[src/rtl/cmd_phy.sv]
// Command-line PHY: serialises a 48-bit command frame with CRC7, then collects an
// optional 48/136-bit response and hands it to the controller through a strobe/ack handshake.
module cmd_phy #(
    parameter int RESP_TIMEOUT = 64
) (
    input  logic         clock,
    input  logic         reset,
    input  logic         strobe_in,
    input  logic         ack_in,
    input  logic         idle_in,
    input  logic [39:0]  cmd_in,
    input  logic         cmd_pin_in,
    output logic         serial_ready,
    output logic         strobe_out,
    output logic         ack_out,
    output logic [135:0] cmd_out,
    output logic         TIMEOUT,
    output logic         crc_error,
    output logic         cmd_pin_out,
    output logic         cmd_oe
);

    localparam int TW = $clog2(RESP_TIMEOUT + 1);

    typedef enum logic [2:0] {IDLE, LOAD, SEND, WAIT_RESP, RECEIVE, DONE, ACK} state_t;

    state_t         state_q;
    logic [46:0]    frame_q;
    logic [5:0]     idx_q;
    logic [135:0]   rx_q;
    logic [7:0]     cnt_q;
    logic [TW-1:0]  wait_q;
    logic           sready_q, strobe_q, ack_q, timeout_q, crc_err_q, pin_q, oe_q;

    // CRC7, x^7 + x^3 + 1, zero seed, MSB first
    function automatic logic [6:0] crc7(input logic [39:0] d);
        logic [6:0] c;
        logic       fb;
        c = '0;
        for (int i = 39; i >= 0; i--) begin
            fb = d[i] ^ c[6];
            c  = {c[5:0], 1'b0} ^ (fb ? 7'h09 : 7'h00);
        end
        return c;
    endfunction

    logic [47:0]  frame_d;
    logic [135:0] rx_d;
    logic         no_resp, long_resp, rx_crc_bad;

    assign frame_d    = {cmd_in, crc7(cmd_in), 1'b1};
    assign rx_d       = {rx_q[134:0], cmd_pin_in};
    assign no_resp    = (idx_q == 6'd0) || (idx_q == 6'd4) || (idx_q == 6'd15);
    assign long_resp  = (idx_q == 6'd2) || (idx_q == 6'd9) || (idx_q == 6'd10);
    assign rx_crc_bad = crc7(rx_d[47:8]) != rx_d[7:1];

    always_ff @(posedge clock or posedge reset) begin
        if (reset) begin
            state_q   <= IDLE;
            frame_q   <= '0;
            idx_q     <= '0;
            rx_q      <= '0;
            cnt_q     <= '0;
            wait_q    <= '0;
            sready_q  <= 1'b0;
            strobe_q  <= 1'b0;
            ack_q     <= 1'b0;
            timeout_q <= 1'b0;
            crc_err_q <= 1'b0;
            pin_q     <= 1'b1;
            oe_q      <= 1'b0;
        end else begin
            sready_q  <= 1'b0;
            ack_q     <= 1'b0;
            timeout_q <= 1'b0;
            case (state_q)
                IDLE: begin
                    if (strobe_in && !idle_in) begin
                        state_q  <= LOAD;
                        sready_q <= 1'b1;
                    end
                end
                LOAD: begin
                    frame_q <= frame_d[46:0];
                    idx_q   <= frame_d[45:40];
                    pin_q   <= frame_d[47];
                    oe_q    <= 1'b1;
                    rx_q    <= '0;
                    cnt_q   <= 8'd47;
                    state_q <= SEND;
                end
                SEND: begin
                    if (cnt_q == 8'd0) begin
                        oe_q   <= 1'b0;
                        pin_q  <= 1'b1;
                        wait_q <= '0;
                        if (no_resp) begin
                            state_q   <= DONE;
                            strobe_q  <= 1'b1;
                            crc_err_q <= 1'b0;
                        end else begin
                            state_q <= WAIT_RESP;
                        end
                    end else begin
                        cnt_q   <= cnt_q - 8'd1;
                        pin_q   <= frame_q[46];
                        frame_q <= {frame_q[45:0], 1'b0};
                    end
                end
                WAIT_RESP: begin
                    // the start bit is itself the first response bit
                    if (!cmd_pin_in) begin
                        rx_q    <= rx_d;
                        cnt_q   <= long_resp ? 8'd134 : 8'd46;
                        state_q <= RECEIVE;
                    end else if (wait_q == TW'(RESP_TIMEOUT - 2)) begin
                        timeout_q <= 1'b1;
                        state_q   <= IDLE;
                    end else begin
                        wait_q <= wait_q + TW'(1);
                    end
                end
                RECEIVE: begin
                    rx_q <= rx_d;
                    if (cnt_q == 8'd0) begin
                        state_q   <= DONE;
                        strobe_q  <= 1'b1;
                        crc_err_q <= !long_resp && (idx_q != 6'd41) && rx_crc_bad;
                    end else begin
                        cnt_q <= cnt_q - 8'd1;
                    end
                end
                DONE: begin
                    if (ack_in) begin
                        state_q   <= ACK;
                        strobe_q  <= 1'b0;
                        crc_err_q <= 1'b0;
                        ack_q     <= 1'b1;
                    end
                end
                ACK:     state_q <= IDLE;
                default: state_q <= IDLE;
            endcase
        end
    end

    assign serial_ready = sready_q;
    assign strobe_out   = strobe_q;
    assign ack_out      = ack_q;
    assign cmd_out      = rx_q;
    assign TIMEOUT      = timeout_q;
    assign crc_error    = crc_err_q;
    assign cmd_pin_out  = pin_q;
    assign cmd_oe       = oe_q;

endmodule
[config.mk]
export PLATFORM = asap7
export DESIGN_NAME = cmd_phy
export DESIGN_NICKNAME = d
export VERILOG_FILES = /design/src/rtl/cmd_phy.sv
export SDC_FILE = /design/constraint.sdc
export NUM_CORES = 1
export LEC_CHECK = 0
export BUFFER_PORTS_ARGS = -buffer_cell BUFx4_ASAP7_75t_R
export CAP_MARGIN = 5
export CORE_MARGIN = 1
export CORE_UTILIZATION = 30
export CORNER = BC
export DETAILED_ROUTE_END_ITERATION = 16
export GPL_TIMING_DRIVEN = 1
export PLACE_DENSITY_LB_ADDON = 0.05
export SLEW_MARGIN = 0
export SYNTH_ARGS = -nofsm -noshare
export SYNTH_HDL_FRONTEND = slang
export SYNTH_SLANG_ARGS = --single-unit
[constraint.sdc]
# times in ps, capacitances in fF
create_clock -name clock -period 650 [get_ports clock]
set_clock_uncertainty 20 [all_clocks]
set_input_delay 97.5 -clock clock [delete_from_list [all_inputs] [get_ports clock]]
set_output_delay 97.5 -clock clock [all_outputs]
set_load 2 [all_outputs]
==> results of run 1 <==
-- cell usage in the layout (no fill, tap or decap), types with 3 or more instances in the layout --
master	count
AND2x2_ASAP7_75t_R	5
BUFx16f_ASAP7_75t_R	12
BUFx4_ASAP7_75t_R	188
OA21x2_ASAP7_75t_R	22
AND3x1_ASAP7_75t_R	22
AO221x1_ASAP7_75t_R	3
DFFASRHQNx1_ASAP7_75t_R	214
XNOR2x2_ASAP7_75t_R	113
OR2x2_ASAP7_75t_R	8
AOI21x1_ASAP7_75t_R	42
XNOR2x1_ASAP7_75t_R	27
BUFx8_ASAP7_75t_R	7
AND4x1_ASAP7_75t_R	3
XOR2x2_ASAP7_75t_R	20
BUFx12_ASAP7_75t_R	3
NAND2x1_ASAP7_75t_R	53
BUFx6f_ASAP7_75t_R	5
OR3x1_ASAP7_75t_R	13
AO21x1_ASAP7_75t_R	21
TIEHIx1_ASAP7_75t_R	214
AO32x1_ASAP7_75t_R	3
OAI22x1_ASAP7_75t_R	137
BUFx3_ASAP7_75t_R	3
NOR2x1_ASAP7_75t_R	7
NAND3x1_ASAP7_75t_R	3
XOR2x1_ASAP7_75t_R	4
INVx1_ASAP7_75t_R	167
OA211x2_ASAP7_75t_R	44
OAI21x1_ASAP7_75t_R	9
OR4x1_ASAP7_75t_R	3
-- final cells by class --
class | count | area, µm² | area share, %
clock inverters | 1 | 0.102 | 0.0502
repair buffers | 196 | 20.2 | 9.93
clock buffers | 23 | 5.85 | 2.88
multi-input cells | 568 | 74.0 | 36.4
tie cells | 214 | 9.36 | 4.61
flip-flops and latches | 214 | 81.1 | 39.9
inverters | 170 | 7.51 | 3.70
well taps | 174 | 5.07 | 2.50
-- path summary, 6_finish.rpt --
| kind | to | cells after the start | slack [ps] |
|---|---|---|---|
| max | cmd_out[91] | 6 | 211 |
| min | frame_q[4] | 1 | 18 |
| max reg2reg | cmd_out[91] | 6 | 211 |
| min reg2reg | frame_q[4] | 1 | 18 |
| max in group asynchronous | cmd_out[21] | 3 | 454 |
| min in group asynchronous | cmd_out[107] | 2 | 34 |
-- per-layer routing --
layer,vias to the layer above,GRT usage (%),wire (µm)
M7,-,0,0
M6,0,0,0
M5,0,1.53,143
M4,102,1.97,238
M3,392,12.8,1700
M2,6161,16.7,1610
M1,3820,-,-
-- metrics by stage --
step / hold slack, ps / worst slack (ps) / instances
floorplan: 16.2 / 252 / 1223
global placement: 18.0 / 227 / 1536
detailed placement: 17.7 / 223 / 1536
CTS: 17.9 / 220 / 1560
global route: 18.2 / 205 / 1560
finish: 18.1 / 211 / 1560
-- state kept, by name, summed over array words and instances, names as in the netlist --
| signal | flops |
|---|---|
| state_q | 3 |
| cnt_q | 8 |
| idx_q | 6 |
| crc_error | 1 |
| frame_q | 47 |
| wait_q | 7 |
| serial_ready | 1 |
| cmd_out | 136 |
| ack_out | 1 |
| strobe_out | 1 |
| cmd_oe | 1 |
| TIMEOUT | 1 |
| cmd_pin_out | 1 |
-- power groups by stage --
stage	registers, µW	clock network [µW]	logic [µW]
CTS	588	447	1180
finish	587	435	1170
global placement	596	0	1180
floorplan	573	0	1100
detailed placement	595	0	1180
global route	593	461	1220
-- logic make-up after synthesis --
group                     Yosys count  share of synthesized area (%)
and+or+nand+nor                   121                           6.58
buffers and inverters             227                           6.98
xor gates and xnor gates          164                           16.0
DFF                               214                           48.6
AOI/OAI and AO/OA                 283                           21.7
other                               1                         0.0262
==> metrics, run 1 <==
final count of negative-setup-slack endpoints=0; quantity of I/O buffers inserted on ports=188; H-Tree Level Count=1; standby leakage power=0.103 µW; height of the chip=25.6 µm; via count of the first global-routing pass=9,683; net switching component of the power=929 µW; largest fanout of any net on the critical path=68; Critical Path Slowest Stage Cell=DFFASRHQNx1_ASAP7_75t_R; count of antenna-violating nets left after detailed routing=0; type of the worst min-delay path=reg -> reg; Overall Global Routing Usage=6.73%; vias=10,500; worst max-slew margin expressed relative to the limit=6.22%; Peak supply drop=0.00505 V; drc violations=0; switching share of total power=42.4%; synthesized cell area=167 µm²; cell at the root of the clock tree=BUFx8_ASAP7_75t_R; sequential fraction of design power=26.8%; top cell type by total area after synthesis=DFFASRHQNx1_ASAP7_75t_R; post-detailed-routing wire length=3690 µm; final total power=2190 µW; Hold Startpoint=frame_q[4]; pin slew with the least headroom to its limit=300 ps; number of setup buffers added after CTS=0; count of clock tree sinks=214; crit path launch=state_q[0]; synthesis-to-layout area growth=21.8%; internal power summed over all cells=1260 µW; final routed wire length divided by cell count=2.36 µm; die outline area=654 µm²; post-route setup TNS=0 ps; initial core utilization=30.2%; number of instances in the synthesized netlist=1,010; clock latency reported for the late side of the worst-skew pair=64 ps; crit-path cells=INVx1, AND3x1, NAND2x1, OA21x2, BUFx6f, OAI22x1; max cap viols=0; GR Overflow Total=0; setup repair after global routing missed its margin=no; Data required, critical path=673 ps; cell types occupying the most area after synthesis=DFFASRHQNx1_ASAP7_75t_R, OAI22x1_ASAP7_75t_R, XNOR2x2_ASAP7_75t_R, INVx1_ASAP7_75t_R, OA211x2_ASAP7_75t_R; die width=25.6 µm; worst stage delay on the critical path=67 ps; Yosys Warn Count=1; nets@finish=1,424; Post-synth ARST share=100%; maximum number of pins on one net before global-route repair=87; power density over cell area=10,800 nW/µm²; critical register-to-register path startpoint=state_q[0]; 1st-iter DRT viols=208; relative contribution of combinational cells to total power=53.3%; Period Utilization, post-route=67.5%; max-slew violations=0; sum of buffers and inverters on the critical path=2; CTS tree=done; final non-filler cell area=203 µm²; number of hold violations in the final report=0; layout cell share with drive strength beyond 1=31.5%; num ports=189; Vias/cell=6.71; DP Wirelength=2600 µm; first-pass GRT wire length=5640 µm; Placement Rows=87; buffers from clock root to sink, at most=3; nature of the critical path endpoint=register; Largest delay share family, worst path=compound AO/OA/AOI/OAI gates; Util after Layout=36.7%; classification of the worst setup path=reg -> reg; crit path DAT=462 ps; most repeated cell in the gate-level netlist after synthesis=DFFASRHQNx1_ASAP7_75t_R; register clock-pin slew on the reported worst setup and hold paths=14 ps; critical path startpoint category=register; CTS-repair resized insts=0; area fraction of the dominant cell type after synthesis=48.6%; number of distinct library cells after synthesis=30; most instantiated flip-flop cell in the synthesis netlist=DFFASRHQNx1_ASAP7_75t_R; Clock Power Share=19.9%; detailed-router iteration count before antenna repair=4; gp weighted congestion=0.535; result of the run=finished clean; area of the placeable core=553 µm²; count of fill cells added during filler insertion=2,699; cell types with the highest counts after synthesis=DFFASRHQNx1_ASAP7_75t_R, INVx1_ASAP7_75t_R, OAI22x1_ASAP7_75t_R, XNOR2x2_ASAP7_75t_R, BUFx2_ASAP7_75t_R; post-synthesis sequential area ratio=48.6%; placed inst area=197 µm²; synthesis-stage register bit count=214; Synth Area per Inst=0.165 µm²; shortest period the worst path allows=439 ps; diode count=0; Peak Freq=2280 MHz; number of buffers inserted during clock tree synthesis=14; hold_buf cts=0
Power figures use the tool's default switching activity.
==> run 2: changes to the inputs <==
Settings changed: ABC_AREA set to 1.
Clock period 650 ps to 382 ps, I/O delays scaled along.
==> run 2 against run 1 <==
The run now ends with negative setup slack unresolved. Routed wire length increased by 15%. Sequential cell count unchanged. First-iteration DRC count increased by 34%. Combinational power increased to 3.1 times the previous value. Global-route usage increased by 0.40 points. Utilization increased by 1.7 points. Final area increased by 13%. Clock power increased by 71%. Total power increased by 120%. Critical path depth increased by 13.
==> metrics, run 2 <==
worst hold path endpoint=frame_q[37] (was frame_q[4]); cell at the root of the clock tree=BUFx8_ASAP7_75t_R (unchanged); post-detailed-routing wire length=4220 µm (was 3690 µm); M3 WL=2030 µm (was 1700 µm); CTS tree=done (unchanged); diode count=0 (unchanged); worst slack on hold paths=3.19 ps (was 18.1 ps); worst reg2reg path endpoint=crc_error (was cmd_out[91]); Period Utilization, post-route=109% (was 67.5%); largest fanout of any net on the critical path=4 (was 68); violated checks=negative setup slack; DP Wirelength=3100 µm (was 2600 µm); multi-input combinational cell area=88.8 µm² (was 74.0 µm²); count of clock tree sinks=214 (unchanged); Post-synth ARST share=100% (unchanged); reg-to-reg slack, setup=-33 ps (was 211 ps); gp weighted congestion=0.565 (was 0.535); Hold Startpoint=cmd_in[29] (was frame_q[4]); first-pass GRT wire length=6490 µm (was 5640 µm); Overall Global Routing Usage=7.13% (was 6.73%); Synth Area per Inst=0.148 µm² (was 0.165 µm²); most instantiated flip-flop cell in the synthesis netlist=DFFASRHQNx1_ASAP7_75t_R (unchanged); Peak Freq=2410 MHz (was 2280 MHz); via count of the first global-routing pass=11,600 (was 9,683); sequential fraction of design power=11.2% (was 26.8%); net switching component of the power=1950 µW (was 929 µW); Util after Layout=38.5% (was 36.7%); die width=26.6 µm (was 25.6 µm); cell types with the highest counts after synthesis=DFFASRHQNx1_ASAP7_75t_R, INVx1_ASAP7_75t_R, NOR2x1_ASAP7_75t_R, AO22x1_ASAP7_75t_R, AO21x1_ASAP7_75t_R (was DFFASRHQNx1_ASAP7_75t_R, INVx1_ASAP7_75t_R, OAI22x1_ASAP7_75t_R, XNOR2x2_ASAP7_75t_R, BUFx2_ASAP7_75t_R); num ports=189 (unchanged); Placement Rows=90 (was 87); cell types occupying the most area after synthesis=DFFASRHQNx1_ASAP7_75t_R, AO22x1_ASAP7_75t_R, XOR2x2_ASAP7_75t_R, NOR2x1_ASAP7_75t_R, AO21x1_ASAP7_75t_R (was DFFASRHQNx1_ASAP7_75t_R, OAI22x1_ASAP7_75t_R, XNOR2x2_ASAP7_75t_R, INVx1_ASAP7_75t_R, OA211x2_ASAP7_75t_R); clock latency reported for the late side of the worst-skew pair=66 ps (was 64 ps); type of the worst min-delay path=in -> reg (was reg -> reg); shortest period the worst path allows=415 ps (was 439 ps); height of the chip=26.6 µm (was 25.6 µm); final routed wire length divided by cell count=2.22 µm (was 2.36 µm); critical register-to-register path startpoint=cmd_out[44] (was state_q[0]); layout cell share with drive strength beyond 1=28.9% (was 31.5%); switching share of total power=40.0% (was 42.4%); pin slew with the least headroom to its limit=256 ps (was 300 ps); vias=12,400 (was 10,500); Peak supply drop=0.0180 V (was 0.00505 V); slack of the critical path=-32.9 ps (was 211 ps); Critical Path Slowest Stage Cell=DFFASRHQNx1_ASAP7_75t_R (unchanged); synthesized cell area=182 µm² (was 167 µm²); Data required, critical path=413 ps (was 673 ps); crit-path cells=BUFx3, XNOR2x2, NAND2x1, AOI21x1, NOR2x1, XNOR2x2, XOR2x2, XOR2x2, BUFx3, NAND2x1, AOI21x1, OAI21x1, NAND2x1, OAI21x1, NAND2x1, NOR2x1, OAI21x1, NOR3x1, OAI21x1 (was INVx1, AND3x1, NAND2x1, OA21x2, BUFx6f, OAI22x1); most used cells in the layout excluding fill and tap cells=DFFASRHQNx1_ASAP7_75t_R, TIEHIx1_ASAP7_75t_R, INVx1_ASAP7_75t_R (was DFFASRHQNx1_ASAP7_75t_R, TIEHIx1_ASAP7_75t_R, BUFx4_ASAP7_75t_R); 1st-iter DRT viols=279 (was 208); buffers from clock root to sink, at most=3 (unchanged); max cap viols=0 (unchanged); classification of the worst setup path=reg -> reg (unchanged); number of hold violations in the final report=0 (unchanged); Vias/cell=6.53 (was 6.71); detailed-router iteration count before antenna repair=3 (was 4); top cell type by total area after synthesis=DFFASRHQNx1_ASAP7_75t_R (unchanged); power density over cell area=21,300 nW/µm² (was 10,800 nW/µm²); maximum number of pins on one net before global-route repair=106 (was 87); Hold Path Depth=3 (was 1); area fraction of the dominant cell type after synthesis=44.6% (was 48.6%); quantity of I/O buffers inserted on ports=188 (unchanged); max-slew violations=0 (unchanged); relative contribution of combinational cells to total power=73.6% (was 53.3%); standby leakage power=0.121 µW (was 0.103 µW); non-filler instance count after layout=1,901 (was 1,560); synthesis-stage register bit count=214 (unchanged); GR Overflow Total=0 (unchanged); critical path startpoint category=register (unchanged); nets@finish=1,759 (was 1,424); worst max-slew margin expressed relative to the limit=20.0% (was 6.22%); area of the placeable core=597 µm² (was 553 µm²); final count of negative-setup-slack endpoints=1 (was 0); nature of the critical path endpoint=register (unchanged); most repeated cell in the gate-level netlist after synthesis=DFFASRHQNx1_ASAP7_75t_R (unchanged); internal power summed over all cells=2930 µW (was 1260 µW); number of distinct library cells after synthesis=30 (unchanged); count of antenna-violating nets left after detailed routing=0 (unchanged); worst r2r path cells=19 (was 6); Yosys Warn Count=1 (unchanged); result of the run=finished, violations left (was finished clean); die outline area=709 µm² (was 654 µm²); drc violations=0 (unchanged); synthesis-to-layout area growth=26.1% (was 21.8%); Placed Cells incl. Taps=1,868 (was 1,536); count of fill cells added during filler insertion=3,024 (was 2,699); routed length on M2=1800 µm (was 1610 µm); worst stage delay on the critical path=57 ps (was 67 ps); setup repair after global routing missed its margin=yes (was no); crit path DAT=446 ps (was 462 ps); number of buffers inserted during clock tree synthesis=15 (was 14); flip-flop count of the largest register after layout=136 (unchanged); post-synthesis sequential area ratio=44.6% (was 48.6%); H-Tree Level Count=1 (unchanged); initial core utilization=30.5% (was 30.2%); number of instances in the synthesized netlist=1,228 (was 1,010); total length of routed M4 wires=270 µm (was 238 µm); Clock Power Share=15.2% (was 19.9%); register clock-pin slew on the reported worst setup and hold paths=16 ps (was 14 ps); register area=81.1 µm² (unchanged)
==> run 2: cell types whose count changed in the layout (fill, tap and decap cells not counted), moves of 43 or more <==
cell | before | now
AO22x1_ASAP7_75t_R | 0 | 136
OAI22x1_ASAP7_75t_R | 137 | 2
NOR2x1_ASAP7_75t_R | 7 | 138
BUFx3_ASAP7_75t_R | 3 | 100
AO21x1_ASAP7_75t_R | 21 | 113
XOR2x2_ASAP7_75t_R | 20 | 105
XNOR2x2_ASAP7_75t_R | 113 | 29
OA211x2_ASAP7_75t_R | 44 | 1
==> run 2: stage by stage <==
stage | power [µW] | worst slack (ps) | TNS [ps] | instance area [µm²]
after floorplan | 3580 | -23.6 | -82.0 | 192
after global placement | 4140 | -46.7 | -260 | 223
after detailed placement | 4160 | -48.5 | -273 | 223
after CTS | 4930 | -38.2 | -38.2 | 229
after global routing | 5090 | -50.1 | -50.1 | 230
final | 4890 | -32.9 | -32.9 | 230
==> run 2: worst max path at each step <==
stage                 from         end  slack [ps]  depth (start not counted)
3_5_place_dp    cmd_in[37]  frame_q[4]         -48                         16
4_1_cts        cmd_out[44]   crc_error         -38                         14
5_1_grt        cmd_out[44]   crc_error         -50                         19
3_3_place_gp    cmd_in[37]  frame_q[4]         -47                         16
6_report       cmd_out[44]   crc_error         -33                         19
2_1_floorplan  cmd_out[44]   crc_error         -24                         14
==> run 2: repair_timing <==
action                                 in CTS  in global routing
setup buffers                               1                  0
setup endpoints to repair                   1                  1
pin swaps                                   2                  4
gates resized for setup                     1                  2
endpoints found under the hold margin       6                  1
hold buffers                                6                  1
==> run 2: power groups by stage <==
stage	registers (µW)	logic [µW]	clock network, µW
4_1_cts	548	3620	761
2_1_floorplan	559	3020	0
6_report	547	3600	743
3_3_place_gp	559	3580	0
3_5_place_dp	559	3600	0
5_1_grt	547	3750	787
==> run 2: cell families after synthesis <==
group                     count (synthesis)  share of synthesized area, %
AOI/OAI and AO/OA                       349                          21.6
other                                     1                        0.0240
xor gates and xnor gates                152                          13.5
buffers and inverters                   247                          6.78
DFF                                     214                          44.6
and+or+nand+nor                         265                          13.5
==> run 2: routing by layer <==
metal | track usage, % | share of wire, %
M2 | 17.2 | 43
M6 | 0 | 0
M3 | 14.3 | 48
M4 | 1.84 | 6.4
M5 | 1.52 | 3.0
M7 | 0 | 0
==> run 2: final cells by class <==
type                    instances  share of cell area, %
flip-flops and latches        214                   35.3
well taps                     180                   2.29
clock inverters                 4                  0.292
multi-input cells             766                   38.7
tie cells                     214                   4.08
clock buffers                  21                   2.39
repair buffers                308                   13.2
inverters                     194                   3.73
==> run 2: worst max-delay path: cells and delay by family (launching register included) <==
family	cells	cell delay, ps
AO/OA/AOI/OAI	6	73
buffers and inverters	2	33
XOR/XNOR	4	110
AND/OR/NAND/NOR	7	101
flip-flops	1	57
==> run 3: changes to the inputs <==
Settings changed: CORE_MARGIN 1 to not set, CORE_UTILIZATION 30 to 39, TNS_END_PERCENT set to 10.
==> run 3 against run 2 <==
The run still ends with negative setup slack unresolved. Final cell count is 1.3% lower. Non-clock buffer count stayed put. Worst setup slack worse by 1.5 ps. Sequential share of layout area is 0.24 points higher. First-iteration DRC count is 3.6% lower. Fmax is 0.37% lower. Hold slack worse by 1.5 ps.
==> metrics, run 3 (synthesis results as in run 2) <==
result of the run=finished, violations left (unchanged); violated checks=negative setup slack (unchanged); buffers from clock root to sink, at most=3 (unchanged); vias=12,600 (was 12,400); CTS tree=done (unchanged); nature of the critical path endpoint=register (unchanged); pin slew with the least headroom to its limit=222 ps (was 256 ps); nets@finish=1,758 (was 1,759); count of antenna-violating nets left after detailed routing=0 (unchanged); number of buffers inserted during clock tree synthesis=14 (was 15); area of the placeable core=460 µm² (was 597 µm²); H-Tree Level Count=1 (unchanged); relative contribution of combinational cells to total power=75.2% (was 73.6%); post-detailed-routing wire length=3980 µm (was 4220 µm); critical register-to-register path startpoint=cmd_out[43] (was cmd_out[44]); Util after Layout=49.6% (was 38.5%); Peak Freq=2400 MHz (was 2410 MHz); max-slew violations=0 (unchanged); Clock Power Share=13.7% (was 15.2%); DP Wirelength=3020 µm (was 3100 µm); Data required, critical path=409 ps (was 413 ps); worst r2r path cells=14 (was 19); classification of the worst setup path=reg -> reg (unchanged); crit path launch=cmd_out[43] (was cmd_out[44]); Period Utilization, post-route=109% (about the same); die outline area=557 µm² (was 709 µm²); worst reg2reg path endpoint=crc_error (unchanged); Overall Global Routing Usage=8.53% (was 7.13%); worst setup path endpoint=crc_error (unchanged); largest fanout of any net on the critical path=6 (was 4); critical path startpoint category=register (unchanged); die width=23.6 µm (was 26.6 µm); count of clock tree sinks=214 (unchanged); internal power summed over all cells=3000 µW (was 2930 µW); worst max-slew margin expressed relative to the limit=30.5% (was 20.0%); switching share of total power=39.1% (was 40.0%); clock latency reported for the late side of the worst-skew pair=64 ps (was 66 ps); max cap viols=0 (unchanged); height of the chip=23.6 µm (was 26.6 µm); sequential fraction of design power=11.1% (was 11.2%); Hold Startpoint=idle_in (was cmd_in[29]); diode count=0 (unchanged); 1st-iter DRT viols=269 (was 279); via count of the first global-routing pass=11,600 (about the same); detailed-router iteration count before antenna repair=4 (was 3); layout cell share with drive strength beyond 1=28.6% (was 28.9%); net switching component of the power=1930 µW (was 1950 µW); setup repair after global routing missed its margin=yes (unchanged); Placement Rows=79 (was 90); post-route setup TNS=-34.4 ps (was -32.9 ps); most used cells in the layout excluding fill and tap cells=DFFASRHQNx1_ASAP7_75t_R, TIEHIx1_ASAP7_75t_R, INVx1_ASAP7_75t_R (unchanged); Peak supply drop=0.0150 V (was 0.0180 V); synthesis-to-layout area growth=25.3% (was 26.1%); count of fill cells added during filler insertion=2,438 (was 3,024); slack of the critical path=-34.4 ps (was -32.9 ps); first-pass GRT wire length=6220 µm (was 6490 µm); power density over cell area=21,600 nW/µm² (was 21,300 nW/µm²); number of hold violations in the final report=0 (unchanged); Hold Path Depth=3 (unchanged); crit path DAT=443 ps (was 446 ps); standby leakage power=0.120 µW (was 0.121 µW); drc violations=0 (unchanged); GR Overflow Total=0 (unchanged); num ports=189 (unchanged); maximum number of pins on one net before global-route repair=87 (was 106); type of the worst min-delay path=in -> reg (unchanged); gp weighted congestion=0.581 (was 0.565); worst slack on hold paths=1.70 ps (was 3.19 ps); initial core utilization=39.6% (was 30.5%); Vias/cell=6.72 (was 6.53); cell at the root of the clock tree=BUFx8_ASAP7_75t_R (unchanged); final routed wire length divided by cell count=2.12 µm (was 2.22 µm); quantity of I/O buffers inserted on ports=188 (unchanged); register clock-pin slew on the reported worst setup and hold paths=13 ps (was 16 ps); shortest period the worst path allows=416 ps (was 415 ps); reg-to-reg slack, setup=-34 ps (was -33 ps); final count of negative-setup-slack endpoints=1 (unchanged); pre-CTS setup slack=-48.7 ps (was -48.5 ps); flip-flop count of the largest register after layout=136 (unchanged)
==> run 3: cell count changes in the layout (fill, tap and decap cells not counted), moves of 2 or more <==
cell | before | now
BUFx2_ASAP7_75t_R | 8 | 6
NOR2x1_ASAP7_75t_R | 138 | 140
INVx3_ASAP7_75t_R | 0 | 2
BUFx12_ASAP7_75t_R | 3 | 1
NOR2x2_ASAP7_75t_R | 3 | 1
BUFx6f_ASAP7_75t_R | 13 | 15
==> run 3: power groups by stage <==
stage / combinational (µW) / sequential, µW / clock (µW)
after floorplan: 2970 / 559 / 0
after global placement: 3640 / 559 / 0
after detailed placement: 3650 / 559 / 0
after CTS: 3660 / 547 / 688
after global routing: 3870 / 547 / 711
final: 3700 / 547 / 676
==> run 3: critical path: stages (launching register included) <==
cell	delay, ps
DFFASRHQNx1_ASAP7_75t_R	54
XOR2x2_ASAP7_75t_R	30
XOR2x2_ASAP7_75t_R	31
XOR2x2_ASAP7_75t_R	35
XOR2x1_ASAP7_75t_R	25
XOR2x1_ASAP7_75t_R	22
XOR2x2_ASAP7_75t_R	32
XOR2x1_ASAP7_75t_R	21
XOR2x2_ASAP7_75t_R	38
XOR2x1_ASAP7_75t_R	21
XOR2x1_ASAP7_75t_R	21
NOR2x1_ASAP7_75t_R	11
OAI21x1_ASAP7_75t_R	11
NOR3x1_ASAP7_75t_R	14
OAI21x1_ASAP7_75t_R	10
==> run 3: routing by layer <==
metal	track usage, %	vias up	routed length, µm
M4	2.16	127	299
M3	17.3	578	1950
M2	20.4	7200	1610
M7	0	-	0
M5	1.86	0	129
M1	-	4717	-
M6	0	0	0
==> run 3: how the worst min path moves through the flow <==
stage / endpoint / slack [ps]
floorplan: frame_q[3] / 17
global placement: frame_q[3] / 18
detailed placement: frame_q[3] / 18
CTS: serial_ready / 0.7
global route: serial_ready / 0.4
finish: serial_ready / 2
==> run 3: cell type report <==
class	count	area, µm²	area share (%)
Multi-Input combinational cell	766	88.6	38.9
Sequential cell	214	81.1	35.6
Timing Repair Buffer	308	30.5	13.4
Tie cell	214	9.36	4.10
Inverter	194	8.56	3.75
Clock buffer	19	4.93	2.16
Tap cell	158	4.61	2.02
Clock inverter	4	0.350	0.153
==> run 3: repair_timing <==
action,CTS,global route
setup buffers,3,4
hold buffers,4,0
resized for setup,0,1
gates cloned,0,0
setup endpoints to repair,1,2
endpoints found under the hold margin,19,0
pin swaps,2,10
==> run 3: stage by stage <==
stage / instance area (µm²) / cells / power [µW]
after detailed placement: 222 / 1843 / 4210
after floorplan: 191 / 1441 / 3530
after global placement: 222 / 1843 / 4200
after CTS: 228 / 1873 / 4900
after global routing: 228 / 1877 / 5130
final: 228 / 1877 / 4920
